File: src/rtl/hilo_mdu_ctrl.sv
// hilo_mdu_ctrl: sequences MULT/MULTU/DIV/DIVU/MTHI/MTLO and owns every
// write into the HI/LO register pair. Multiplies take one busy cycle.
// Divides run a 32-step restoring loop on magnitudes, then fix the signs.
module hilo_mdu_ctrl (
  input  logic        clk,
  input  logic        rst_n,
  input  logic        op_valid,
  input  logic [2:0]  op,
  input  logic [31:0] rs_data,
  input  logic [31:0] rt_data,
  input  logic        flush,
  output logic        busy,
  output logic        whi,
  output logic        wlo,
  output logic [31:0] hi_wdata,
  output logic [31:0] lo_wdata
);

  localparam logic [2:0] OP_MULT  = 3'b000;
  localparam logic [2:0] OP_MULTU = 3'b001;
  localparam logic [2:0] OP_DIV   = 3'b010;
  localparam logic [2:0] OP_DIVU  = 3'b011;
  localparam logic [2:0] OP_MTHI  = 3'b100;
  localparam logic [2:0] OP_MTLO  = 3'b101;

  typedef enum logic [1:0] {IDLE, MUL, DIV, FIX} state_t;

  state_t      state, state_n;
  logic [31:0] opa, opb;
  logic [31:0] rem, quo;
  logic [4:0]  cnt;
  logic        mul_signed, neg_q, neg_r;

  logic        accept, div_signed;
  logic [63:0] ext_a, ext_b, product;
  logic [32:0] trial;
  logic [31:0] q_fix, r_fix;
  logic        whi_n, wlo_n;
  logic [31:0] hi_n, lo_n;

  assign accept     = (state == IDLE) && op_valid && !flush;
  assign div_signed = (op == OP_DIV);
  assign busy       = (state != IDLE);

  // Multiply operands widened to 64 bits so one product serves both signednesses.
  assign ext_a   = mul_signed ? {{32{opa[31]}}, opa} : {32'd0, opa};
  assign ext_b   = mul_signed ? {{32{opb[31]}}, opb} : {32'd0, opb};
  assign product = ext_a * ext_b;

  // Restoring step: shift the next dividend bit into rem and try the divisor.
  assign trial = {rem, quo[31]} - {1'b0, opb};

  // Sign fix applied only in FIX; divide-by-zero loads flags cleared.
  assign q_fix = neg_q ? (32'd0 - quo) : quo;
  assign r_fix = neg_r ? (32'd0 - rem) : rem;

  // State register.
  always_ff @(posedge clk or negedge rst_n) begin
    if (!rst_n) state <= IDLE;
    else        state <= state_n;
  end

  // Next state and next HI/LO write values; a flush kills any pending write.
  always_comb begin
    state_n = state;
    whi_n   = 1'b0;
    wlo_n   = 1'b0;
    hi_n    = hi_wdata;
    lo_n    = lo_wdata;
    case (state)
      IDLE: begin
        if (accept) begin
          case (op)
            OP_MULT, OP_MULTU: state_n = MUL;
            OP_DIV, OP_DIVU:   state_n = (rt_data == 32'd0) ? FIX : DIV;
            OP_MTHI: begin
              whi_n = 1'b1;
              hi_n  = rs_data;
            end
            OP_MTLO: begin
              wlo_n = 1'b1;
              lo_n  = rs_data;
            end
            default: state_n = IDLE;
          endcase
        end
      end
      MUL: begin
        state_n = IDLE;
        if (!flush) begin
          whi_n = 1'b1;
          wlo_n = 1'b1;
          hi_n  = product[63:32];
          lo_n  = product[31:0];
        end
      end
      DIV: begin
        if (flush)              state_n = IDLE;
        else if (cnt == 5'd31)  state_n = FIX;
      end
      FIX: begin
        state_n = IDLE;
        if (!flush) begin
          whi_n = 1'b1;
          wlo_n = 1'b1;
          hi_n  = r_fix;
          lo_n  = q_fix;
        end
      end
      default: state_n = IDLE;
    endcase
  end

  // Operand capture on accept and one restoring divide step per DIV cycle.
  always_ff @(posedge clk or negedge rst_n) begin
    if (!rst_n) begin
      opa        <= 32'd0;
      opb        <= 32'd0;
      rem        <= 32'd0;
      quo        <= 32'd0;
      cnt        <= 5'd0;
      mul_signed <= 1'b0;
      neg_q      <= 1'b0;
      neg_r      <= 1'b0;
    end else if (accept) begin
      cnt <= 5'd0;
      case (op)
        OP_MULT, OP_MULTU: begin
          opa        <= rs_data;
          opb        <= rt_data;
          mul_signed <= (op == OP_MULT);
        end
        OP_DIV, OP_DIVU: begin
          if (rt_data == 32'd0) begin
            rem   <= rs_data;
            quo   <= 32'hFFFF_FFFF;
            neg_q <= 1'b0;
            neg_r <= 1'b0;
          end else begin
            rem   <= 32'd0;
            quo   <= (div_signed && rs_data[31]) ? (32'd0 - rs_data) : rs_data;
            opb   <= (div_signed && rt_data[31]) ? (32'd0 - rt_data) : rt_data;
            neg_q <= div_signed && (rs_data[31] ^ rt_data[31]);
            neg_r <= div_signed && rs_data[31];
          end
        end
        default: cnt <= 5'd0;
      endcase
    end else if (state == DIV) begin
      cnt <= cnt + 5'd1;
      if (!trial[32]) begin
        rem <= trial[31:0];
        quo <= {quo[30:0], 1'b1};
      end else begin
        rem <= {rem[30:0], quo[31]};
        quo <= {quo[30:0], 1'b0};
      end
    end
  end

  // Registered write port: pulses last one cycle, data holds its last value.
  always_ff @(posedge clk or negedge rst_n) begin
    if (!rst_n) begin
      whi      <= 1'b0;
      wlo      <= 1'b0;
      hi_wdata <= 32'd0;
      lo_wdata <= 32'd0;
    end else begin
      whi      <= whi_n;
      wlo      <= wlo_n;
      hi_wdata <= hi_n;
      lo_wdata <= lo_n;
    end
  end

endmodule

File: config.mk
export PLATFORM = asap7
export DESIGN_NAME = hilo_mdu_ctrl
export DESIGN_NICKNAME = d
export VERILOG_FILES = /design/src/rtl/hilo_mdu_ctrl.sv
export SDC_FILE = /design/constraint.sdc
export NUM_CORES = 2
export LEC_CHECK = 0
export BUFFER_PORTS_ARGS = -buffer_cell BUFx2_ASAP7_75t_R
export CORE_ASPECT_RATIO = 1.75
export CORE_UTILIZATION = 38
export CORNER = TC
export DETAILED_ROUTE_END_ITERATION = 7
export PLACE_DENSITY = 0.54
export SLEW_MARGIN = 20
export SYNTH_ARGS = -nofsm -noshare
export SYNTH_HDL_FRONTEND = slang
export SYNTH_SLANG_ARGS = --single-unit
File: constraint.sdc
# times in ps, capacitances in fF
create_clock -name clk -period 1470 [get_ports clk]
set_clock_uncertainty 10 [all_clocks]
set_input_delay 294 -clock clk [delete_from_list [all_inputs] [get_ports clk]]
set_output_delay 294 -clock clk [all_outputs]
set_load 1 [all_outputs]
**After elaboration in Yosys (flattened, before gate mapping)**

Cells that the tools add are included.

- Bits in registers: 204
- Bits of input ports: 71
- Output and inout port bits: 67
- Word-level logic and storage cells: 108

- $add $sub $neg: 6
- Multipliers: 1
- Equality and inequality tests: 18
- Multiplexer cells: 45
- Bitwise operators: 1
- Reductions and logical operators: 24

Operators with widths:

| operator | number |
|---|---|
| 2-to-1 mux 32 bit | 22 |
| one-hot mux 32 bit (3 select lines) | 2 |
| 2-to-1 mux 64 bit | 2 |
| subtractor 1 x 32 -> 32 bit (first input constant) | 4 |
| multiplier 64 x 64 -> 64 bit | 1 |
| one-hot mux 32 bit (2 select lines) | 1 |
| subtractor 33 x 32 -> 33 bit | 1 |
| logical NOT 32 bit | 1 |
| one-hot mux 2 bit (3 select lines) | 2 |
| 2-to-1 mux 5 bit | 2 |
| inequality test 2 bit (second input constant) | 5 |
| AND reduction 5 bit | 2 |
| 2-to-1 mux 1 bit | 9 |
| OR reduction 2 bit | 4 |
| == test 3 x 2 -> 1 bit (second input constant) | 2 |
| == test 3 bit (second input constant) | 2 |
| 2-to-1 mux 2 bit | 3 |
| inequality test 2 x 1 -> 1 bit (second input constant) | 3 |
| AND reduction 2 bit | 3 |
| AND reduction 3 bit | 2 |
| nonzero test 2 bit | 3 |
| adder 5 x 1 -> 5 bit (second input constant) | 1 |
| == test 5 bit (second input constant) | 1 |
| logical AND 1 bit | 5 |
| 10 further kinds | 12 |

**Depth between registers and ports, before layout**

- Depth in word-level cells: 6
- Mapped depth: 41
- Depth with buffers taken out: 37

**Worst setup path after synthesis**

No wires, ideal clock.

- Path type: reg2reg
- From: register opa[31]
- To: register hi_wdata[30]
- Setup time: 21.5 ps
- Arrival: 1344.9 ps
- Required time: 1438.5 ps
- Setup slack: 93.6 ps
- Cell stages (with the launch flop): 34
- Buffers on the path: 4
- Clock period less this slack: 1376.4 ps
- Cells stage by stage: DFFASRHQNx1 > BUFx2 > BUFx2 > BUFx2 > NOR2x1 > FAx1 > INVx1 > FAx1 > BUFx2 > OR2x2 > AND2x2 > FAx1 > INVx1 > FAx1 > FAx1 > INVx1 > FAx1 > INVx1 > FAx1 > INVx1 > FAx1 > INVx1 > FAx1 > XOR2x2 > NAND2x1 > OA21x2 > MAJx2 > MAJx2 > MAJx2 > MAJx2 > INVx1 > AO21x1 > XOR2x2 > AO32x1

- Word-level cells in the longest chain between the ends: 4

RTL lines:

| element | RTL line | text |
|---|---|---|
| from (decl) | 29 | `logic [31:0] opa, opb;` |
| from (signal assigned) | 129 | `opa <= rs_data;` |
| 2-to-1 mux 64 bit | 46 | `assign ext_a = mul_signed ? {{32{opa[31]}}, opa} : {32'd0, opa};` |
| multiplier 64 x 64 -> 64 bit | 48 | `assign product = ext_a * ext_b;` |
| 2-to-1 mux 32 bit | 90 | `if (!flush) begin` |
| one-hot mux 32 bit (3 select lines) | 70 | `case (state)` |
| to (signal assigned) | 171 | `hi_wdata <= hi_n;` |
| to (decl) | 15 | `output logic [31:0] hi_wdata,` |

Every way passes these cells. The select of a mux whose other input is x is not followed.
A chain may end at the register's enable or synchronous reset.

**Final worst setup path**

- From: register opb[3]
- To: register hi_wdata[26]

- Word-level cells in the longest chain between the ends: 4

RTL lines:

| element | RTL line | text |
|---|---|---|
| from (decl) | 29 |  |
| from (signal assigned) | 130 | `opb <= rt_data;` |
| from (signal assigned) | 142 | `opb <= (div_signed && rt_data[31]) ? (32'd0 - rt_data) : rt_data;` |
| 2-to-1 mux 64 bit | 47 | `assign ext_b = mul_signed ? {{32{opb[31]}}, opb} : {32'd0, opb};` |
| multiplier 64 x 64 -> 64 bit | 48 |  |
| 2-to-1 mux 32 bit | 90 |  |
| one-hot mux 32 bit (3 select lines) | 70 |  |

Every way passes these cells. The select of a mux whose other input is x is not followed.

==> flow_summary_export.csv <==
group,metric,value,unit
place,gp_congestion,0.643,
sta,worst_pin_slew,253,ps
clock_network,htreeDepth,1,
worst_setup_path,r2r-start,"opb[3]",
finish,final_layout_size_suffix_gt1_share,25.9,%
global_routing,grtUsageTotal,12.6,%
finish,fin_area,922,sq um
sta,finalHoldViolCount,0,
clock_network,cts_resized,0,
drt,detail_route.iter0.violations,1730,
drt,wl_m2,8170,microns
worst_setup_path,cp_slowest_cell,"DFFASRHQNx1",
sta,setup_viol,0,
clock_network,clkTransAtPathRegs,20,ps
drt,routed.top_layer,"M6",
worst_setup_path,cpMostUsedCell,"FAx1",
worst_setup_path,endpoint_kind,"register",
global_routing,grt_overflow,0,
sta,grt_setup_unrepaired,"no",
synthesis,synth_top_area_share,28.5,%
synthesis,yosysUniqueCellTypes,43,
finish,fillCellCount,12300,
finish,antenna_cells,0,
synthesis,synthesis.area,885,sq um
run,drv_cap,0,
synthesis,yosysWarnings,1,
sta,period_share,97.3,%
drt,via_count,63700,
worst_setup_path,start_kind,"register",
worst_setup_path,slowest_delay,85,ps
global_routing,grt_max_degree,97,
sta,slew_headroom,20.9,%
worst_setup_path,crit_fanout,35,
floorplan,core,2320,sq um
worst_setup_path,arrival,1480,ps
floorplan,die_h,65.8,microns
drt,avgRoutedWirePerCell,3.05,microns
drt,drt-vias-per-instance,7.30,
finish,area_delta_synth_final,4.15,%
clock_network,cts-root-buf,"BUFx16f",
worst_setup_path,reg2reg_to,"hi_wdata[26]",
synthesis,synth-seq-area-share,8.74,%
worst_setup_path,critical_path_class,"register to register",
worst_hold_path,worstHoldEndpoint,"cnt[4]",
clock_network,cts_tree,"done",
sta,whs,51.4,ps
worst_setup_path,crit_family,"compound AO/OA/AOI/OAI gates",
global_routing,grt_pass1_vias,60000,
run_status,status,"complete, no violations",
clock_network,cts_inserted_buffers,15,
sta,maxSlewViolCount,0,
worst_hold_path,holdPathStages,1,
clock_network,clk_latency,84,ps
clock_network,cts.path.max_buffers,3,
worst_setup_path,rr_worst_depth,34,
finish,final_cell_mix,"INVx1 (2311), FAx1 (1238), NOR2x1 (1099), XNOR2x2 (546), XOR2x2 (273)",
worst_setup_path,worst-path-buf-inv,5,
place,portBuffers,137,
place,placed_cell_area,912,sq um
sta,tns,0,ps
synthesis,avgSynthCellArea,0.111,sq um
synthesis,yosys-top-cells-area,"FAx1 (29%), INVx1 (11%), NOR2x1 (11%), XNOR2x2 (9.9%), DFFASRHQNx1 (8.7%)",
floorplan,die-area,2530,sq um
synthesis,async_reset_ff_share,100,%
sta,fin_crit,1430,ps
synthesis,ys_seq_elements,204,
floorplan,num_io_pins,138,
floorplan,num_rows,236,
place,post-dp-hpwl,23000,microns
clock_network,clock_sinks,204,
synthesis,syn_inst,7990,
drt,route.detailed.drc,0,
floorplan,fp.dieW,38.5,microns
worst_setup_path,r2r_setup_slack,40,ps
floorplan,start_util,38.1,%
worst_setup_path,crit_required,1520,ps
finish,post-route-util,39.7,%
global_routing,grt_first_pass_wirelength,38300,microns
drt,ant_nets,0,
synthesis,ys.flop_type,"DFFASRHQNx1",
drt,drt_pass1_iterations,6,
drt,routed_wl,26700,microns
synthesis,yosysTopAreaCell,"FAx1",
finish,layout.nets,9443,
finish,final_common_cell,"INVx1",
worst_hold_path,hold_class,"register to register",
drt,wl_m4,2300,microns
sta,fmax,699,MHz
drt,wl_m3,15400,microns
worst_hold_path,min-delay-start,"cnt[4]",
-- layout make-up --
class	instances	area, sq um	area share (%)
clock buffer	18	6.77	0.734
clock inverter	8	1.76	0.191
inverter	2313	101	11.0
multi-input combinational	5033	674	73.1
sequential	204	77.3	8.39
tap	591	17.2	1.87
tie	204	8.92	0.968
timing repair buffer	363	34.4	3.73
-- repair_timing --
item / in CTS / in global routing
setup buffers: 0 / 5
hold buffers: 0 / 0
setup endpoints to repair: 0 / 5
hold endpoints to repair: 0 / 0
-- state kept, by name (all words and copies together) (netlist names) --
register	flops
whi	1
state	2
opa	32
wlo	1
neg_q	1
lo_wdata	32
opb	32
rem	32
neg_r	1
hi_wdata	32
cnt	5
mul_signed	1
quo	32
-- metrics by stage --
step	worst slack (ps)	instances
final	39.8	8734
after global routing	1.16	8734
after CTS	16.6	8727
after detailed placement	16.3	8701
after global placement	14.5	8701
after floorplan	93.6	8193
-- cells by family (layout without fill, tap and decap cells) --
logic type / after synthesis / in the layout / synth area share [%]
compound gates: 789 / 789 / 10.0
xor+xnor: 819 / 819 / 14.8
fa+ha+maj: 1434 / 1434 / 31.5
buf+inv: 2752 / 2702 / 15.1
flops: 204 / 204 / 8.74
other cells: 1 / 204 / 0.00494
simple gates: 1991 / 1991 / 19.8
-- per-layer routing --
| metal | vias to the layer above | global-route usage, % |
|---|---|---|
| M1 | 20700 | - |
| M2 | 38800 | 25.3 |
| M3 | 3890 | 30.6 |
| M4 | 364 | 1.73 |
| M5 | 2 | 2.41 |
| M6 | 0 | 0 |
| M7 | - | 0 |
-- cells in the mapped netlist (111+ instances only) --
cell type / instances
BUFx2: 432
INVx1: 2313
NAND2x1: 111
AND3x1: 147
OR2x2: 210
AO21x1: 264
DFFASRHQNx1: 204
FAx1: 1238
XOR2x2: 273
AND2x2: 195
OR3x1: 151
MAJx2: 196
NOR2x1: 1099
XNOR2x2: 546
OA21x2: 191
-- worst register-to-register path, delay by kind of cell (launching register included) --
kind / cells / stage delay, ps
compound gates: 14 / 457
xor+xnor: 3 / 132
fa+ha+maj: 6 / 361
buf+inv: 5 / 112
flops: 1 / 85
simple gates: 6 / 250
-- how the worst max path moves through the flow --
stage	startpoint	end	slack (ps)	cells past startpoint
2_1_floorplan	opa[31]	hi_wdata[30]	94	33
3_3_place_gp	opb[4]	hi_wdata[30]	15	32
3_5_place_dp	opb[4]	hi_wdata[30]	16	32
4_1_cts	opb[4]	hi_wdata[30]	17	32
5_1_grt	mul_signed	hi_wdata[31]	1	29
6_report	opb[3]	hi_wdata[26]	40	34
Power is left out: the tool's default activity adds up to more than one toggle a clock period on the data nets, which glitch-free logic cannot reach.
